`src/rtl/bcd_serial_addsub_ctrl.sv`:
```
// Digit-serial BCD adder/subtractor: one shared single-digit BCD cell,
// LSD first, one digit per clock, start/done handshake.

module sum_1digit_BCD (
  input  logic [3:0] a,
  input  logic [3:0] b,
  input  logic       c_in,
  output logic [3:0] z,
  output logic       c_out
);
  logic [4:0] raw;

  always_comb begin
    raw = {1'b0, a} + {1'b0, b} + {4'b0, c_in};
    if (raw > 5'd9) begin
      z     = raw[3:0] + 4'd6;
      c_out = 1'b1;
    end else begin
      z     = raw[3:0];
      c_out = 1'b0;
    end
  end
endmodule

// state | meaning
// IDLE  | waiting for start; z/c_out/err hold the last result
// CHECK | validate captured operand digits
// CALC  | one digit per cycle through the shared BCD cell
// DONE  | one-cycle done pulse
module bcd_serial_addsub_ctrl #(
  parameter int N_DIGITS = 4,
  parameter int CNT_W    = $clog2(N_DIGITS) + 1
) (
  input  logic                  clk,
  input  logic                  rst_b,
  input  logic                  start,
  input  logic                  op,
  input  logic [4*N_DIGITS-1:0] x,
  input  logic [4*N_DIGITS-1:0] y,
  output logic                  busy,
  output logic                  done,
  output logic [4*N_DIGITS-1:0] z,
  output logic                  c_out,
  output logic                  err
);
  localparam int W = 4 * N_DIGITS;
  localparam logic [CNT_W-1:0] LAST = CNT_W'(N_DIGITS - 1);

  typedef enum logic [1:0] {IDLE, CHECK, CALC, DONE} state_t;

  state_t           state, state_nxt;
  logic [W-1:0]     x_sr, y_sr, z_r, z_shift;
  logic             op_r, carry_r, c_out_r, err_r;
  logic [CNT_W-1:0] cnt;
  logic             any_bad;
  logic [3:0]       b_eff, cell_z;
  logic             cell_cout;

  // Subtraction is x + nines(y) + 1; digits are already known valid here.
  assign b_eff = op_r ? (4'd9 - y_sr[3:0]) : y_sr[3:0];

  sum_1digit_BCD u_cell (
    .a     (x_sr[3:0]),
    .b     (b_eff),
    .c_in  (carry_r),
    .z     (cell_z),
    .c_out (cell_cout)
  );

  always_comb begin
    any_bad = 1'b0;
    for (int i = 0; i < N_DIGITS; i++) begin
      if (x_sr[4*i +: 4] > 4'd9 || y_sr[4*i +: 4] > 4'd9) any_bad = 1'b1;
    end
  end

  // New digit enters at the MSD end so the LSD lands at bit 0 after N shifts.
  always_comb begin
    z_shift = z_r >> 4;
    z_shift[W-1 -: 4] = cell_z;
  end

  always_ff @(posedge clk or negedge rst_b) begin
    if (!rst_b) state <= IDLE;
    else        state <= state_nxt;
  end

  always_comb begin
    state_nxt = state;
    case (state)
      IDLE:  if (start) state_nxt = CHECK;
      CHECK: state_nxt = any_bad ? DONE : CALC;
      CALC:  if (cnt == LAST) state_nxt = DONE;
      DONE:  state_nxt = IDLE;
      default: state_nxt = IDLE;
    endcase
  end

  always_ff @(posedge clk or negedge rst_b) begin
    if (!rst_b) begin
      x_sr    <= '0;
      y_sr    <= '0;
      z_r     <= '0;
      op_r    <= 1'b0;
      carry_r <= 1'b0;
      c_out_r <= 1'b0;
      err_r   <= 1'b0;
      cnt     <= '0;
    end else begin
      case (state)
        IDLE: if (start) begin
          x_sr    <= x;
          y_sr    <= y;
          op_r    <= op;
          carry_r <= op;
          z_r     <= '0;
        end
        CHECK: begin
          cnt <= '0;
          if (any_bad) begin
            err_r   <= 1'b1;
            z_r     <= '0;
            c_out_r <= 1'b0;
          end else begin
            err_r <= 1'b0;
          end
        end
        CALC: begin
          z_r     <= z_shift;
          x_sr    <= x_sr >> 4;
          y_sr    <= y_sr >> 4;
          carry_r <= cell_cout;
          // Register the final carry/borrow so it is stable for the DONE cycle.
          if (cnt == LAST) c_out_r <= op_r ? ~cell_cout : cell_cout;
          else             cnt     <= cnt + 1'b1;
        end
        default: ;
      endcase
    end
  end

  assign busy  = (state != IDLE);
  assign done  = (state == DONE);
  assign z     = z_r;
  assign c_out = c_out_r;
  assign err   = err_r;
endmodule
```
`config.mk`:
```
export PLATFORM = asap7
export DESIGN_NAME = bcd_serial_addsub_ctrl
export DESIGN_NICKNAME = d
export VERILOG_FILES = /design/src/rtl/bcd_serial_addsub_ctrl.sv
export SDC_FILE = /design/constraint.sdc
export NUM_CORES = 1
export LEC_CHECK = 0
export ABC_AREA = 1
export BUFFER_PORTS_ARGS = -buffer_cell BUFx2_ASAP7_75t_R
export CORE_MARGIN = 1.5
export CORE_UTILIZATION = 50
export CORNER = TC
export CTS_CLUSTER_DIAMETER = 10
export DETAILED_ROUTE_END_ITERATION = 7
export PLACE_DENSITY = 0.73
export SLEW_MARGIN = 10
export SYNTH_ARGS = -nofsm -noshare
export SYNTH_HDL_FRONTEND = slang
export SYNTH_SLANG_ARGS = --single-unit
```
`constraint.sdc`:
```
# times in ps, capacitances in fF
create_clock -name clk -period 500 [get_ports clk]
set_input_delay 25 -clock clk [delete_from_list [all_inputs] [get_ports clk]]
set_output_delay 25 -clock clk [all_outputs]
set_load 0.5 [all_outputs]
```
==> results.sh, run 1 <==
export IMPL_synth_top_area_share_pct=48.32
export IMPL_yosys_register_bits=57
export IMPL_io_pins=56
export IMPL_cts_sinks=57
export IMPL_dp_cells=479
export IMPL_worst_pin_slew_ps=276.0
export IMPL_rsz0062_at_grt="no"
export IMPL_start_kind="flip-flop"
export IMPL_min_period_ps=428.4
export IMPL_ys_top_cells_by_count="DFFASRHQNx1, INVx1, NAND2x1, AO21x1, OA211x2"
export IMPL_grt_pass1_vias=3073
export IMPL_period_share_pct=85.69
export IMPL_hold_violations=2
export IMPL_total_power_mw=0.8746
export IMPL_final_cells=523
export IMPL_post_place_ws_ps=72.70
export IMPL_portBuffers=55
export IMPL_multi_input_area_sq_um=18.94
export IMPL_wl_microns=850
export IMPL_cts_setup_buffers=0
export IMPL_num_rows=34
export IMPL_area_growth_syn_to_layout_pct=24.58
export IMPL_violations="hold timing"
export IMPL_synth_seq_area_share_pct=48.32
export IMPL_timing_final_ws_setup_ps=71.56
export IMPL_globalplace_congestion=0.5308
export IMPL_async_reset_ff_share_pct=100.0
export IMPL_grt_pass1_wl_microns=1403
export IMPL_maxCapViolCount=0
export IMPL_crit_arrival_ps=471
export IMPL_ff_latch_area_sq_um=21.61
export IMPL_dr_pass1_iters=2
export IMPL_clockBufferDepth=2
export IMPL_clkTransAtPathRegs_ps=32
export IMPL_fill_cells=459
export IMPL_clock_skew_ps=6.026
export IMPL_yosys_area_top_type="DFFASRHQNx1"
export IMPL_vdd_drop_max_uv=5325
export IMPL_final_max_slew_viol_count=0
export IMPL_synth_avg_cell_area_sq_um=0.1442
export IMPL_viasPerCell=6.155
export IMPL_initial_utilization_pct=51.84
export IMPL_timing_hold_ws_ps=-2.282
export IMPL_die_h_microns=12.46
export IMPL_max_slew_margin_pct=13.75
export IMPL_cts_tree="built"
export IMPL_drive_above_1_share_pct=33.85
export IMPL_path_max_fanout=6
export IMPL_status="finished, violations left"
export IMPL_fin_area_sq_um=55.71
export IMPL_yosysMostFrequentCell="DFFASRHQNx1"
export IMPL_crit_type="reg2reg"
export IMPL_core_sq_um=86.26
export IMPL_holdCritPathClass="in2async"
export IMPL_grt_use_total_pct=7.025
export IMPL_num_vias=3219
export IMPL_n_antenna_cell=0
export IMPL_die_w_microns=12.46
export IMPL_final_util_pct=64.59
export IMPL_synth_warnings=1
export IMPL_netlist_instances=310
export IMPL_dpl_cell_area_sq_um=52.20
export IMPL_power_leakage_nw=34.55
export IMPL_ys_top_cells_by_area="DFFASRHQNx1, NAND2x1, OA211x2, AO21x1, INVx1"
export IMPL_htreeDepth=3
export IMPL_clk_latency_ps=63
export IMPL_synth_flop_cell="DFFASRHQNx1"
export IMPL_worst_setup_path_end_kind="flip-flop"
export IMPL_drt_wirelength_per_cell_microns=1.625
export IMPL_cts_buffers=9
export IMPL_grt_overflow_total=0
export IMPL_setup_viol=0
export IMPL_cts_root_buf="BUFx2"
export IMPL_power_density_mw_per_mm2=15700
export IMPL_grt_max_degree=58
export IMPL_drc=0
export IMPL_fin_nets=489
export IMPL_cp_required_ps=543
export IMPL_die_area_sq_um=155.2
export IMPL_drt_initial_drc_count=82
export IMPL_postRouteAntennaNets=0
export IMPL_synth_cell_types=29
export IMPL_setup_tns_ps=0
export IMPL_fmax_mhz=2334
export IMPL_synth_cell_area_sq_um=44.72
export IMPL_dp_hpwl_microns=597.7
## flip-flops by register name, summed over array words and instances (netlist names)
signal and flops:
carry_r 1, err 1, x_sr 16, cnt 3
op_r 1, c_out 1, state 2, z 16
y_sr 16
## worst paths after layout
path,slack (ps),to,start,cells after the start
max,72,z[13],op_r,8
min,-2,z[1],rst_b,1
max reg2reg,72,z[13],op_r,8
min reg2reg,53,z[9],z[13],1
max in group asynchronous,430,z[7],rst_b,1
min in group clk,6,y_sr[5],y[5],3
## cells in the final DEF (no fill, tap or decap), types with 9 or more instances in the layout
master / synthesis / final
AO21x1: 29 / 29
AOI21x1: 14 / 14
BUFx2: 10 / 94
DFFASRHQNx1: 57 / 57
INVx1: 54 / 54
NAND2x1: 33 / 33
NOR2x1: 13 / 13
OA211x2: 22 / 22
OA21x2: 9 / 9
OAI21x1: 13 / 13
OAI22x1: 13 / 13
TIEHIx1: 1 / 57
## critical path, cell delays in order, from the launching register on
cell and delay, ps:
DFFASRHQNx1 93, XNOR2x2 48, FAx1 30, MAJx2 36, AO21x1 22, FAx1 85
OAI21x1 53, NOR2x1 22, OAI21x1 18
## final cells by class
type	count	share of cell area, %
multi-input combinational	176	34.00
sequential	57	38.79
inverter	63	5.208
tie	57	4.475
clock inverter	3	0.4711
timing repair buffer	86	11.33
clock buffer	13	2.172
tap	68	3.559
## routing by layer
layer | wire length [microns] | GRT usage, % | up-vias
M7 | 0 | 0 | -
M6 | 0 | 0 | 0
M5 | 35 | 2.306 | 0
M4 | 95 | 3.257 | 34
M3 | 417 | 14.19 | 188
M2 | 302 | 14.69 | 1762
M1 | - | - | 1235
## repair_timing
item                       CTS  global route
hold endpoints to repair    15             5
resized for setup            0             0
hold buffers                23             5
setup endpoints to repair    0             0
## logic make-up after synthesis
family / Yosys count / share of synthesized area (%)
other: 1 / 0.09782
adders and majority gates: 4 / 1.663
xor gates and xnor gates: 3 / 1.076
buffers and inverters: 76 / 9.227
DFF: 57 / 48.32
and+or+nand+nor: 61 / 12.52
AOI/OAI and AO/OA: 108 / 27.09
## power by group
group	leakage (nW)	internal (mW)	switching, mW
registers	9.35	0.215	0.0583
clock network	1.67	0.0414	0.0520
logic	23.5	0.214	0.294
total	34.6	0.470	0.404
Note: power is estimated with default switching activity, not from simulation.
==> run 2, diff against run 1 <==
- ABC_AREA: 1 -> default
- CORE_UTILIZATION: 50 -> 57
- PLACE_DENSITY: 0.73 -> 0.82
==> run 2 against run 1 <==
- the run now ends clean
- combinational power fell by 15%
- sequential power is essentially flat
- via count up 3.2%
- worst hold slack gained 6.7 ps
- clock skew is 0.77 ps lower
- die area shrank 11%
- setup slack worse by 32 ps
- critical path type unchanged
- largest power group unchanged
==> results.sh, run 2 <==
export IMPL_status="finished clean"
export IMPL_ff_latch_area_sq_um=21.61
export IMPL_synth_cell_area_sq_um=43.64
export IMPL_path_max_fanout=4
export IMPL_die_area_sq_um=138.0
export IMPL_rsz0062_at_grt="no"
export IMPL_vdd_drop_max_uv=3518
export IMPL_core_sq_um=72.77
export IMPL_cts_sinks=57
export IMPL_power_leakage_nw=34.29
export IMPL_yosysMostFrequentCell="DFFASRHQNx1"
export IMPL_total_power_mw=0.8036
export IMPL_synth_avg_cell_area_sq_um=0.1537
export IMPL_cts_buffers=9
export IMPL_whs_endpoint="x_sr[0]"
export IMPL_drt_wirelength_per_cell_microns=1.815
export IMPL_initial_utilization_pct=59.97
export IMPL_final_max_slew_viol_count=0
export IMPL_mostFrequentLayoutCell="BUFx2"
export IMPL_dp_cells=440
export IMPL_setup_tns_ps=0
export IMPL_cts_tree="built"
export IMPL_netlist_instances=284
export IMPL_synth_flop_cell="DFFASRHQNx1"
export IMPL_grt_max_degree=58
export IMPL_grt_use_total_pct=8.124
export IMPL_synth_warnings=1
export IMPL_portBuffers=55
export IMPL_hold_violations=0
export IMPL_die_h_microns=11.75
export IMPL_n_antenna_cell=0
export IMPL_worst_pin_slew_ps=251.7
export IMPL_synth_cell_types=31
export IMPL_crit_type="reg2reg"
export IMPL_yosys_area_top_type="DFFASRHQNx1"
export IMPL_clkTransAtPathRegs_ps=31
export IMPL_globalplace_congestion=0.5615
export IMPL_synth_top_area_share_pct=49.52
export IMPL_period_share_pct=92.07
export IMPL_final_cells=497
export IMPL_hold_depth=4
export IMPL_post_place_ws_ps=47.86
export IMPL_wl_microns=902
export IMPL_cts_setup_buffers=0
export IMPL_num_rows=31
export IMPL_m4WireLength_microns=103
export IMPL_reg2reg_from="y_sr[0]"
export IMPL_num_vias=3323
export IMPL_async_reset_ff_share_pct=100.0
export IMPL_r2r_cells=13
export IMPL_cp_required_ps=556
export IMPL_clockBufferDepth=2
export IMPL_drive_above_1_share_pct=36.09
export IMPL_grt_overflow_total=0
export IMPL_r2r_end="z[13]"
export IMPL_fin_nets=469
export IMPL_viasPerCell=6.686
export IMPL_final_cell_mix="BUFx2, DFFASRHQNx1, TIEHIx1, INVx1, NAND2x1"
export IMPL_fmax_mhz=2172
export IMPL_min_from="x[0]"
export IMPL_grt_pass1_vias=3069
export IMPL_clk_latency_ps=62
export IMPL_postRouteAntennaNets=0
export IMPL_die_w_microns=11.75
export IMPL_htreeDepth=3
export IMPL_dr_pass1_iters=4
export IMPL_holdCritPathClass="in2reg"
export IMPL_power_density_mw_per_mm2=14570
export IMPL_fill_cells=383
export IMPL_ys_top_cells_by_count="DFFASRHQNx1, INVx1, NAND2x1, OA211x2, AOI21x1"
export IMPL_min_period_ps=460.4
export IMPL_synth_seq_area_share_pct=49.52
export IMPL_area_growth_syn_to_layout_pct=26.43
export IMPL_dp_hpwl_microns=601.3
export IMPL_multi_input_area_sq_um=18.65
export IMPL_setup_viol=0
export IMPL_timing_final_ws_setup_ps=39.63
export IMPL_start_kind="flip-flop"
export IMPL_yosys_register_bits=57
export IMPL_clock_skew_ps=5.257
export IMPL_worst_setup_path_end_kind="flip-flop"
export IMPL_m2_length_microns=297
export IMPL_drc=0
export IMPL_dr_wl_m3_microns=449
export IMPL_grt_pass1_wl_microns=1448
export IMPL_crit_arrival_ps=516
export IMPL_maxCapViolCount=0
export IMPL_drt_initial_drc_count=184
export IMPL_r2r_setup_slack_ps=40
export IMPL_io_pins=56
export IMPL_cts_root_buf="BUFx2"
export IMPL_max_slew_margin_pct=21.35
export IMPL_ys_top_cells_by_area="DFFASRHQNx1, OA211x2, AOI21x1, NAND2x1, AO32x1"
run 2: changes by cell type in the layout (fill, tap and decap cells not counted), sizes merged, moves of 3 or more:
cell and change:
INV -27, AO32 +16, AO21 -15, BUF +14
AOI21 +13, OAI22 -12, NOR2 -9, OAI21 -7
OA21 -6, OA211 +6, XNOR2 +4, AND3 +3
NAND2 -3
run 2: per-layer routing:
| layer | vias to the layer above | GRT usage, % | share of wire [%] |
|---|---|---|---|
| M1 | 1219 | - | - |
| M2 | 1794 | 17.18 | 33 |
| M3 | 260 | 15.62 | 50 |
| M4 | 50 | 3.080 | 11 |
| M5 | 0 | 4.287 | 5.8 |
| M6 | 0 | 0 | 0 |
| M7 | - | 0 | 0 |
run 2: repair_timing:
item,4_1_cts,5_1_grt
resized for setup,0,0
endpoints found under the hold margin,17,16
hold buffers,25,16
run 2: worst max-delay path: stages, from the launching register on:
cell         delay, ps
DFFASRHQNx1         73
XNOR2x2             36
FAx1                16
INVx1               26
OR2x2               27
MAJx2               22
AO32x1              27
AOI21x1             13
FAx1                36
INVx1               28
OR5x1               45
OA211x2             46
XNOR2x1             24
AO32x1              32
run 2: area by class of cell:
cell class / count / area share (%)
tie cells: 57 / 4.519
repair buffers: 100 / 13.53
inverters: 36 / 2.881
clock inverters: 3 / 0.4493
clock buffers: 13 / 2.378
multi-input cells: 169 / 33.80
flip-flops and latches: 57 / 39.16
well taps: 62 / 3.277
run 2: worst max-delay path by stage:
stage | startpoint | endpoint | slack (ps)
after floorplan | op_r | z[13] | 21
after global placement | y_sr[0] | z[13] | 57
after detailed placement | y_sr[0] | z[13] | 48
after CTS | y_sr[0] | z[13] | 43
after global routing | y_sr[0] | z[13] | 26
final | y_sr[0] | z[13] | 40
run 2: logic make-up (layout without fill, tap and decap cells):
kind of cell,count (synthesis),after routing,synth area share (%)
AOI/OAI and AO/OA,105,105,27.46
xor gates and xnor gates,6,6,2.272
adders and majority gates,4,4,1.704
other,1,57,0.1002
and+or+nand+nor,54,54,11.29
buffers and inverters,57,152,7.651
DFF,57,57,49.52
run 2: through the flow:
stage	utilization (%)	hold slack (ps)	cell area [sq um]
after floorplan	-	3.837	46.09
after global placement	69.57	48.15	50.62
after detailed placement	69.57	48.59	50.62
after CTS	74.21	0.1745	54.00
after global routing	75.82	0.4954	55.17
final	75.82	4.406	55.17
run 2: power breakdown:
group          switching [mW]  internal [mW]  total, mW
clock network          0.0510         0.0458     0.0968
logic                   0.228          0.204      0.432
registers              0.0628          0.212      0.275
==> run 3, diff against run 2 <==
- PLACE_DENSITY: 0.82 -> 0.81
- SYNTH_HIERARCHICAL: default -> 1
- SYNTH_MINIMUM_KEEP_SIZE: default -> 0
==> run 3 against run 2 <==
- clock power is 4% higher
- clock skew grew 0.60 ps
- total power up 7.2%
- first-iteration DRC count fell by 34%
- critical path depth decreased by 2
- maximum frequency is 4.8% lower
- sequential share of layout area decreased by 0.35 points
- critical endpoint is now c_out
==> results.sh, run 3 <==
export IMPL_netlist_instances=307
export IMPL_core_sq_um=76.52
export IMPL_area_growth_syn_to_layout_pct=23.84
export IMPL_synth_warnings=33
export IMPL_min_period_ps=483.8
export IMPL_viasPerCell=6.605
export IMPL_synth_flop_cell="DFFASRHQNx1"
export IMPL_die_h_microns=11.88
export IMPL_yosys_area_top_type="DFFASRHQNx1"
export IMPL_num_vias=3441
export IMPL_final_max_slew_viol_count=0
export IMPL_htreeDepth=3
export IMPL_final_cell_mix="BUFx2, INVx1, DFFASRHQNx1, TIEHIx1, OR3x1"
export IMPL_cts_sinks=57
export IMPL_cts_buffers=9
export IMPL_dp_cells=462
export IMPL_setup_tns_ps=0
export IMPL_final_cells=521
export IMPL_worst_pin_slew_ps=252.7
export IMPL_clkTransAtPathRegs_ps=31
export IMPL_crit_type="reg2reg"
export IMPL_synth_avg_cell_area_sq_um=0.1464
export IMPL_drc=0
export IMPL_fill_cells=408
export IMPL_clk_latency_ps=62
export IMPL_fmax_mhz=2067
export IMPL_ys_top_cells_by_area="DFFASRHQNx1, OA211x2, AOI21x1, INVx1, OR3x1"
export IMPL_hold_violations=0
export IMPL_die_w_microns=11.88
export IMPL_async_reset_ff_share_pct=100.0
export IMPL_cts_tree="built"
export IMPL_max_slew_margin_pct=21.03
export IMPL_ys_top_cells_by_count="INVx1, DFFASRHQNx1, OR3x1, OA211x2, AOI21x1"
export IMPL_final_util_pct=72.75
export IMPL_io_pins=56
export IMPL_globalplace_congestion=0.5640
export IMPL_clock_skew_ps=5.862
export IMPL_crit_arrival_ps=544
export IMPL_num_rows=32
export IMPL_worst_setup_path_end_kind="flip-flop"
export IMPL_holdCritPathClass="in2async"
export IMPL_vdd_drop_max_uv=6072
export IMPL_portBuffers=55
export IMPL_synth_seq_area_share_pct=48.07
export IMPL_power_leakage_nw=34.93
export IMPL_synth_top_area_share_pct=48.07
export IMPL_drive_above_1_share_pct=34.79
export IMPL_fin_nets=491
export IMPL_mostFrequentLayoutCell="BUFx2"
export IMPL_rsz0062_at_grt="no"
export IMPL_ff_latch_area_sq_um=21.61
export IMPL_grt_pass1_wl_microns=1455
export IMPL_die_area_sq_um=141.1
export IMPL_dr_pass1_iters=4
export IMPL_synth_cell_types=30
export IMPL_yosys_register_bits=57
export IMPL_synth_cell_area_sq_um=44.95
export IMPL_cts_resized_gates=0
export IMPL_grt_use_total_pct=7.986
export IMPL_yosysMostFrequentCell="INVx1"
export IMPL_r2r_cells=11
export IMPL_dp_hpwl_microns=601.9
export IMPL_grt_pass1_vias=3234
export IMPL_setup_viol=0
export IMPL_wl_microns=899
export IMPL_initial_utilization_pct=58.75
export IMPL_cp_required_ps=560
export IMPL_grt_max_degree=58
export IMPL_period_share_pct=96.76
export IMPL_start_kind="flip-flop"
export IMPL_drt_wirelength_per_cell_microns=1.726
export IMPL_drt_initial_drc_count=122
export IMPL_n_antenna_cell=0
export IMPL_cts_root_buf="BUFx2"
export IMPL_path_max_fanout=6
export IMPL_multi_input_area_sq_um=17.85
export IMPL_postRouteAntennaNets=0
export IMPL_maxCapViolCount=0
export IMPL_grt_overflow_total=0
export IMPL_status="finished clean"
export IMPL_clockBufferDepth=2
export IMPL_power_density_mw_per_mm2=15470
[run 3: path summary, 6_finish.rpt]
path | from | to | slack [ps]
max reg2reg | y_sr[0] | c_out | 16
max in group asynchronous | rst_b | x_sr[14] | 437
min reg2reg | y_sr[8] | y_sr[8] | 56
min | rst_b | y_sr[8] | 8
min in group clk | y[12] | y_sr[12] | 14
max | y_sr[0] | c_out | 16
[run 3: kinds of logic after synthesis]
family,Yosys count,share of synthesized area (%)
flip-flops,57,48.07
AND/OR/NAND/NOR,50,9.990
adder cells (fa/ha/maj),5,1.946
buffers and inverters,87,12.16
other,1,0.09731
XOR/XNOR,6,2.173
AO/OA/AOI/OAI,101,25.56
[run 3: final cells by class]
type,count,share of cell area (%)
clock buffer,13,2.541
clock inverter,3,0.4191
inverter,65,5.186
multi-input combinational,162,32.06
sequential,57,38.82
tap,64,3.353
tie,57,4.479
timing repair buffer,100,13.15
[run 3: metrics by stage]
| stage | area, sq um | worst slack, ps | hold WS (ps) | total power, mW |
|---|---|---|---|---|
| floorplan | 47.40 | 56.93 | 3.837 | 0.7305 |
| global placement | 50.88 | 38.95 | 50.23 | 0.7460 |
| detailed placement | 50.88 | 18.72 | 50.73 | 0.7563 |
| CTS | 55.16 | 18.56 | 0.03083 | 0.8600 |
| global route | 55.67 | 2.212 | 9.078 | 0.8938 |
| finish | 55.67 | 16.19 | 8.045 | 0.8611 |
[run 3: worst max-delay path, cell delays in order, from the launching register on]
cell         delay (ps)
DFFASRHQNx1          71
XOR2x2               37
FAx1                 25
INVx1                24
MAJx2                33
MAJx2                30
FAx1                118
AO21x1               42
NAND2x1              16
XNOR2x2              40
OR3x1                29
AND3x1               17
[run 3: timing repair]
| item | in CTS | in global routing |
|---|---|---|
| hold endpoints to repair | 27 | 7 |
| hold buffers | 36 | 7 |
| setup buffers | 0 | 0 |
[run 3: routing by layer]
layer	vias up	global-route usage, %	routed length, microns	part of all wire (%)
M1	1272	-	-	-
M6	0	0	0	0
M7	-	0	0	0
M5	0	3.023	46	5.1
M3	251	15.84	454	51
M4	46	2.734	107	12
M2	1872	17.63	291	32
[run 3: power breakdown]
part	leakage [nW]	internal (mW)	switching, mW
clock network	1.96	0.0504	0.0506
registers	9.62	0.218	0.0564
logic	23.3	0.229	0.257
